--- src/rtl/stopwatch_pkg.sv ---
// Shared types and constants for the BCD stopwatch.
// Digit values, FSM state encoding and the decade increment helper.
package stopwatch_pkg;

  typedef enum logic [1:0] {
    IDLE    = 2'd0,
    RUNNING = 2'd1,
    PAUSED  = 2'd2,
    LAP     = 2'd3
  } state_t;

  typedef logic [3:0] bcd_t;

  localparam bcd_t BCD_MAX  = 4'd9;
  localparam bcd_t BCD_ZERO = 4'd0;

  // 9 and any illegal code (10-15) both roll to zero.
  function automatic bcd_t bcd_inc(input bcd_t d);
    return (d >= BCD_MAX) ? BCD_ZERO : d + 4'd1;
  endfunction

endpackage

--- src/rtl/stopwatch_ctrl_digit.sv ---
// One decade (0-9) counter of the stopwatch digit chain.
// Flags at_max so the top can build the carry chain.
module bcd_digit
  import stopwatch_pkg::*;
(
  input  logic clk,
  input  logic reset,
  input  logic clr,
  input  logic en,
  output bcd_t digit,
  output logic at_max
);

  always_ff @(posedge clk or posedge reset) begin
    if (reset) begin
      digit <= BCD_ZERO;
    end else if (clr) begin
      digit <= BCD_ZERO;
    end else if (en) begin
      digit <= bcd_inc(digit);
    end
  end

  assign at_max = (digit == BCD_MAX);

endmodule

--- src/rtl/stopwatch_ctrl.sv ---
// Stopwatch controller: run/pause/lap FSM, tick prescaler,
// BCD digit chain, lap freeze register and sticky overflow.
module stopwatch_ctrl
  import stopwatch_pkg::*;
#(
  parameter int DIGITS   = 4,
  parameter int TICK_DIV = 10
) (
  input  logic                clk,
  input  logic                reset,
  input  logic                start_stop,
  input  logic                clear,
  input  logic                lap,
  output logic [4*DIGITS-1:0] count,
  output logic [4*DIGITS-1:0] display,
  output logic                running,
  output logic                overflow
);

  localparam int PW = $clog2(TICK_DIV);
  localparam logic [PW-1:0] PRE_LAST = PW'(TICK_DIV - 1);

  state_t              state;
  state_t              state_nx;
  logic [PW-1:0]       pre;
  logic                cnt_en;
  logic                tick;
  logic                lap_take;
  logic [4*DIGITS-1:0] lap_q;
  logic [DIGITS-1:0]   at_max;
  logic [DIGITS:0]     carry;

  // Counting is gated by the current state, not the next one.
  assign cnt_en  = (state == RUNNING) || (state == LAP);
  assign tick    = cnt_en && (pre == PRE_LAST);
  assign running = cnt_en;

  // Priority: clear > start_stop > lap.
  always_comb begin
    state_nx = state;
    unique case (state)
      IDLE: begin
        if (!clear && start_stop) state_nx = RUNNING;
      end
      RUNNING: begin
        if (clear)           state_nx = IDLE;
        else if (start_stop) state_nx = PAUSED;
        else if (lap)        state_nx = LAP;
      end
      LAP: begin
        if (clear)           state_nx = IDLE;
        else if (start_stop) state_nx = PAUSED;
        else if (lap)        state_nx = RUNNING;
      end
      PAUSED: begin
        if (clear)           state_nx = IDLE;
        else if (start_stop) state_nx = RUNNING;
      end
      default: state_nx = IDLE;
    endcase
  end

  always_ff @(posedge clk or posedge reset) begin
    if (reset) state <= IDLE;
    else       state <= state_nx;
  end

  always_ff @(posedge clk or posedge reset) begin
    if (reset) begin
      pre <= '0;
    end else if (clear || state == IDLE) begin
      pre <= '0;
    end else if (cnt_en) begin
      pre <= tick ? '0 : pre + PW'(1);
    end
  end

  assign carry[0] = tick;

  for (genvar i = 0; i < DIGITS; i++) begin : g_digit
    bcd_digit u_digit (
      .clk    (clk),
      .reset  (reset),
      .clr    (clear),
      .en     (carry[i]),
      .digit  (count[4*i +: 4]),
      .at_max (at_max[i])
    );
    assign carry[i+1] = carry[i] & at_max[i];
  end

  // Capture sees the pre-increment count when a tick coincides.
  assign lap_take = (state == RUNNING) && lap
                 && !clear && !start_stop;

  always_ff @(posedge clk or posedge reset) begin
    if (reset) begin
      lap_q <= '0;
    end else if (clear) begin
      lap_q <= '0;
    end else if (lap_take) begin
      lap_q <= count;
    end
  end

  always_ff @(posedge clk or posedge reset) begin
    if (reset) begin
      overflow <= 1'b0;
    end else if (clear) begin
      overflow <= 1'b0;
    end else if (carry[DIGITS]) begin
      overflow <= 1'b1;
    end
  end

  assign display = (state == LAP) ? lap_q : count;

endmodule

--- config.mk ---
export PLATFORM = asap7
export DESIGN_NAME = stopwatch_ctrl
export DESIGN_NICKNAME = d
export VERILOG_FILES = /design/src/rtl/stopwatch_pkg.sv /design/src/rtl/stopwatch_ctrl_digit.sv /design/src/rtl/stopwatch_ctrl.sv
export SDC_FILE = /design/constraint.sdc
export NUM_CORES = 1
export LEC_CHECK = 0
export ABC_AREA = 1
export BUFFER_PORTS_ARGS = -buffer_cell BUFx2_ASAP7_75t_R
export CAP_MARGIN = 10
export CORE_UTILIZATION = 35
export CORNER = TC
export CTS_CLUSTER_SIZE = 10
export DETAILED_ROUTE_END_ITERATION = 10
export GPL_TIMING_DRIVEN = 0
export MAX_ROUTING_LAYER = M5
export SLEW_MARGIN = 20
export SYNTH_ARGS = -nofsm -noshare
export SYNTH_HDL_FRONTEND = slang
export SYNTH_SLANG_ARGS = --single-unit
export TNS_END_PERCENT = 50
--- constraint.sdc ---
# times in ps, capacitances in fF
create_clock -name clk -period 340 [get_ports clk]
set_clock_uncertainty 15 [all_clocks]
set_input_delay 34 -clock clk [delete_from_list [all_inputs] [get_ports clk]]
set_output_delay 34 -clock clk [all_outputs]
set_load 1 [all_outputs]
==> impl_metrics.env, run 1 <==
export IMPL_dieArea_um2=155
export IMPL_cp_start_kind="flop"
export IMPL_run_status="finished clean"
export IMPL_cts_tree="done"
export IMPL_hold_path_class="primary input to asynchronous set/reset pin"
export IMPL_grt_usage=0.0760
export IMPL_clkLatencyLatePin_ps=56
export IMPL_grt_first_pass_wirelength_um=1160
export IMPL_stdcell_count=444
export IMPL_clkTransAtPathRegs_ps=42
export IMPL_nNetsFinal=372
export IMPL_clock_power_share=0.198
export IMPL_seq_power_share=0.323
export IMPL_finalMaxSlewViolations=0
export IMPL_timing_fmax_mhz=3090
export IMPL_vias=2541
export IMPL_ys_ff_latch=39
export IMPL_r2r_start="g_digit[0].u_digit.digit[1]"
export IMPL_grt_pass1_vias=2470
export IMPL_crit_fanout=10
export IMPL_numClockSinks=39
export IMPL_cp_end_kind="primary output"
export IMPL_cts_buffers=5
export IMPL_switching_share=0.447
export IMPL_r2r_cells=7
export IMPL_wirelength_um=696
export IMPL_relSlewSlack=0.733
export IMPL_ioPinCount=39
export IMPL_worstPathArrival_ps=274
export IMPL_p_comb_frac=0.479
export IMPL_power_density_nw_per_um2=8730
export IMPL_vias_per_cell=5.72
export IMPL_start_util=0.359
export IMPL_core_um2=106
export IMPL_die_h_um=12.4
export IMPL_dp_cells=429
export IMPL_yosysSeqAreaShare=0.387
export IMPL_tightest_slew_ps=85.5
export IMPL_required_ps=291
export IMPL_synthCells=277
export IMPL_finalSetupViolations=0
export IMPL_synth_cell_area_um2=38.2
export IMPL_p_sw_uw=181
export IMPL_intPower_uw=224
export IMPL_root_buffer="BUFx2"
export IMPL_diodes=0
export IMPL_area_growth_pct=21.5
export IMPL_grt_max_degree=24
export IMPL_grt_overflow=0
export IMPL_wire_per_inst_um=1.57
export IMPL_syn_avg_cell_area_um2=0.138
export IMPL_die_w_um=12.4
export IMPL_ir_drop_v=0.00234
export IMPL_setup_tns_ps=0
export IMPL_holdWs_ps=6.45
export IMPL_synthDistinctLibCells=38
export IMPL_gp_congestion=0.545
export IMPL_clk_path_buf_depth=2
export IMPL_yosysWarnings=1
export IMPL_final_layout_size_suffix_gt1_frac=0.348
export IMPL_drtIter0Drc=77
export IMPL_maxCapViolations=0
export IMPL_final_hold_viol_count=0
export IMPL_rows=38
export IMPL_drt_pass1_iter_count=3
export IMPL_port_buffers=37
export IMPL_drcViolationCount=0
export IMPL_rsz0062_at_grt="no"
export IMPL_antenna_left=0
export IMPL_fin_crit_sh=0.951
export IMPL_p_leak_nw=34.4
export IMPL_hpwl_um=532
export IMPL_startpoint="state[0]"
export IMPL_min_period_ps=323
export IMPL_critPathKind="flop to primary output"
export IMPL_htree_levels=2
[synthesized netlist by cell type, drive strengths merged]
cell | count | area (um2)
AND2 | 13 | 1.25
AND3 | 4 | 0.467
AND4 | 1 | 0.102
AO21 | 34 | 2.97
AO22 | 16 | 2.25
AO32 | 1 | 0.117
AOI21 | 4 | 0.467
AOI211 | 1 | 0.175
AOI22 | 1 | 0.146
BUF | 9 | 1.21
DFFASRHQN | 39 | 14.8
INV | 50 | 2.60
NAND2 | 33 | 3.47
NAND3 | 5 | 0.933
NOR2 | 40 | 3.73
NOR3 | 4 | 0.904
OA21 | 2 | 0.204
OAI21 | 8 | 0.933
OR2 | 1 | 0.0875
OR3 | 4 | 0.350
TIEHI | 1 | 0.0437
XNOR2 | 1 | 0.160
XOR2 | 5 | 0.802
[cell families after synthesis]
kind of cell,after synthesis,synth area share
compound gates,67,0.190
xor+xnor,6,0.0252
buf+inv,59,0.0997
flops,39,0.387
other cells,1,0.00115
simple gates,105,0.296
[layout make-up]
type	instances	area [um2]
Multi-Input combinational cell	178	19.5
Timing Repair Buffer	45	3.48
Inverter	50	2.61
Tap cell	76	2.22
Clock buffer	6	0.569
Clock inverter	2	0.175
Sequential cell	39	14.8
Tie cell	39	1.71
Fill cell	593	60.0
Buffer	9	1.30
[flip-flops by register name (all words and copies together) (netlist names)]
| register | cells |
|---|---|
| lap_q | 16 |
| state | 2 |
| pre | 4 |
| overflow | 1 |
| g_digit.u_digit.digit | 16 |
[power by group through the flow]
stage                     clock, mW  combinational (mW)  sequential (mW)
after floorplan                   0               0.150            0.134
after CTS                    0.0827               0.195            0.131
final                        0.0800               0.194            0.131
after global placement            0               0.187            0.136
after detailed placement          0               0.189            0.136
after global routing         0.0872               0.205            0.133
[critical path, cell delays in order (launching register included)]
cell and delay, ps:
DFFASRHQNx1 72, BUFx12f 26, INVx8 9, NAND2x2 20
BUFx4f 32, NOR2x1 14, AO21x1 22, BUFx2 19
[path summary, 6_finish.rpt]
kind,end,slack [ps]
worst min register to register,g_digit[1].u_digit.digit[3],53
worst max-delay path,display[10],17
min in group clk,state[1],10
max in group asynchronous,g_digit[1].u_digit.digit[3],232
worst max register to register,g_digit[2].u_digit.digit[2],61
worst min-delay path,pre[2],6
[through the flow]
stage	power [mW]	worst slack, ps	utilization	area, um2
final	0.405	16.5	0.436	46.4
after global routing	0.425	0.403	0.436	46.4
after CTS	0.409	0.897	0.435	46.3
after detailed placement	0.325	56.9	0.423	45.0
after global placement	0.323	57.4	0.421	44.7
after floorplan	0.285	78.1	-	39.8
[cell usage in the layout, fill, tap and decap left out, drive strengths merged, types with 4 or more instances in the layout]
cell	count
BUF	60
INV	52
NOR2	40
DFFASRHQN	39
TIEHI	39
AO21	34
NAND2	33
AO22	16
AND2	13
OAI21	8
XOR2	5
NAND3	5
OR3	4
AOI21	4
AND3	4
NOR3	4
[what timing repair did]
action,in CTS,in global routing
gates cloned,0,0
setup buffers,1,0
gates resized for setup,1,3
endpoints found under the setup margin,14,14
hold buffers,6,0
endpoints found under the hold margin,32,0
[metal layers]
| layer | global-route usage | vias to the layer above | wire (um) |
|---|---|---|---|
| M1 | - | 1014 | - |
| M2 | 0.140 | 1424 | 296 |
| M3 | 0.114 | 83 | 339 |
| M4 | 0.0182 | 20 | 47 |
| M5 | 0.0122 | 0 | 13 |
| M6 | - | 0 | 0 |
| M7 | - | - | 0 |
Note: power is estimated with default switching activity, not from simulation.
==> inputs of run 2 (changes only) <==
--- a/config.mk
+++ b/config.mk
@@ -14,6 +14,7 @@
 export DETAILED_ROUTE_END_ITERATION = 10
 export GPL_TIMING_DRIVEN = 0
 export MAX_ROUTING_LAYER = M5
+export PLACE_DENSITY = 0.67
 export SLEW_MARGIN = 20
 export SYNTH_ARGS = -nofsm -noshare
 export SYNTH_HDL_FRONTEND = slang
==> run 2 against run 1 <==
Total power fell by 1.5%. Die area is the same. Sequential power barely moved. Cell count increased by 0.45%. Design area increased by 0.22%. Sequential share of layout area down 0.070 points. Setup slack got worse by 4.9 ps. Global-route usage grew 0.13 points. First-iteration DRC count down 19%. Worst hold slack got worse by 2.9 ps. Core utilization rose by 0.096 points. Clock power shrank 9.0%. Critical path type unchanged. Critical endpoint is now display[12]. Largest power group unchanged. Highest routed layer unchanged.
==> impl_metrics.env, run 2 (same netlist as run 1, synthesis figures left out) <==
export IMPL_run_status="finished clean"
export IMPL_layout_commonest_cell="BUFx2"
export IMPL_diodes=0
export IMPL_relSlewSlack=0.795
export IMPL_setup_tns_ps=0
export IMPL_clk_path_buf_depth=2
export IMPL_hpwl_um=553
export IMPL_numClockSinks=39
export IMPL_final_util=0.437
export IMPL_htree_levels=2
export IMPL_vias_per_cell=5.80
export IMPL_cts_buffers=5
export IMPL_vias=2589
export IMPL_nNetsFinal=374
export IMPL_timing_fmax_mhz=3050
export IMPL_grt_pass1_vias=2572
export IMPL_drtIter0Drc=62
export IMPL_grt_first_pass_wirelength_um=1180
export IMPL_maxCapViolations=0
export IMPL_hold_path_class="primary input to flop"
export IMPL_crit_fanout=10
export IMPL_power_density_nw_per_um2=8580
export IMPL_setup_slack_ps=11.6
export IMPL_holdWs_ps=3.57
export IMPL_fin_crit_sh=0.966
export IMPL_antenna_left=0
export IMPL_post_place_ws_ps=56.7
export IMPL_drcViolationCount=0
export IMPL_clkTransAtPathRegs_ps=42
export IMPL_gp_congestion=0.523
export IMPL_grt_usage=0.0773
export IMPL_area_growth_pct=21.8
export IMPL_cts_tree="done"
export IMPL_min_period_ps=328
export IMPL_finalMaxSlewViolations=0
export IMPL_rows=38
export IMPL_drt_pass1_iter_count=3
export IMPL_wire_per_inst_um=1.60
export IMPL_most_common_layout_cells="BUFx2 (50), DFFASRHQNx1 (39), TIEHIx1 (39)"
export IMPL_start_util=0.359
export IMPL_rsz0062_at_grt="no"
export IMPL_fillCellCount=578
export IMPL_grt_max_degree=16
export IMPL_final_hold_viol_count=0
export IMPL_worstPathArrival_ps=279
export IMPL_tightest_slew_ps=65.5
export IMPL_ir_drop_v=0.00277
export IMPL_critPathKind="flop to primary output"
export IMPL_die_w_um=12.4
export IMPL_finalSetupViolations=0
export IMPL_final_layout_size_suffix_gt1_frac=0.351
export IMPL_p_leak_nw=34.5
export IMPL_port_buffers=37
export IMPL_cp_start_kind="flop"
export IMPL_wirelength_um=714
export IMPL_largest_registers="g_digit.u_digit.digit (16), lap_q (16), pre (4)"
export IMPL_core_um2=106
export IMPL_dieArea_um2=155
export IMPL_cp_end_kind="primary output"
export IMPL_die_h_um=12.4
export IMPL_grt_overflow=0
export IMPL_ioPinCount=39
export IMPL_root_buffer="BUFx2"
export IMPL_clkLatencyLatePin_ps=56
export IMPL_required_ps=291
-- run 2: changes by cell type in the layout (fill, tap and decap cells not counted), sizes merged --
cell  before  now
BUF       60   61
INV       52   53
-- run 2: timing repair --
action / 4_1_cts / 5_1_grt
setup buffers: 1 / 0
cloned: 0 / 0
resized for setup: 1 / 2
hold endpoints to repair: 26 / 0
setup endpoints to repair: 14 / 14
hold buffers: 7 / 0
-- run 2: cell type report --
cell class              instances  area, um2  area share
multi-input cells             178       19.5       0.420
inverters                      50       2.61      0.0562
clock inverters                 3      0.292     0.00628
tie cells                      39       1.71      0.0367
flip-flops and latches         39       14.8       0.318
clock buffers                   5      0.365     0.00784
plain buffers                   9       1.27      0.0273
well taps                      76       2.22      0.0477
repair buffers                 47       3.70      0.0797
-- run 2: power by group --
part           switching, mW  internal, mW
clock network         0.0526        0.0201
registers             0.0223         0.109
logic                  0.110        0.0848
-- run 2: worst max-delay path: stages, from the launching register on --
cell and delay, ps:
DFFASRHQNx1 73, BUFx12f 26, INVx8 9, NAND2x2 19, BUFx3 35, NOR2x1 14
AO21x1 24, BUFx2 20
-- run 2: routing by layer --
layer | vias to the layer above | GRT usage | wire (um)
M5 | 0 | 0.0171 | 24
M3 | 113 | 0.120 | 353
M1 | 1018 | - | -
M6 | 0 | - | 0
M7 | - | - | 0
M2 | 1433 | 0.134 | 281
M4 | 25 | 0.0187 | 54
-- run 2: metrics by stage --
stage                     std cells  area (um2)  total power [mW]
final                           446        46.5             0.399
after global routing            446        46.5             0.416
after floorplan                 315        39.8             0.285
after detailed placement        430        45.2             0.326
after global placement          428        44.7             0.322
after CTS                       446        46.4             0.402
-- run 2: final timing paths --
path,startpoint,endpoint,slack (ps),cells past startpoint
min reg2reg,g_digit[1].u_digit.digit[3],g_digit[1].u_digit.digit[3],52,1
max reg2reg,g_digit[0].u_digit.digit[1],g_digit[2].u_digit.digit[1],57,7
min in group asynchronous,reset,pre[1],5,5
min,start_stop,state[1],4,4
max,state[0],display[12],12,7
max in group asynchronous,reset,g_digit[2].u_digit.digit[1],223,7
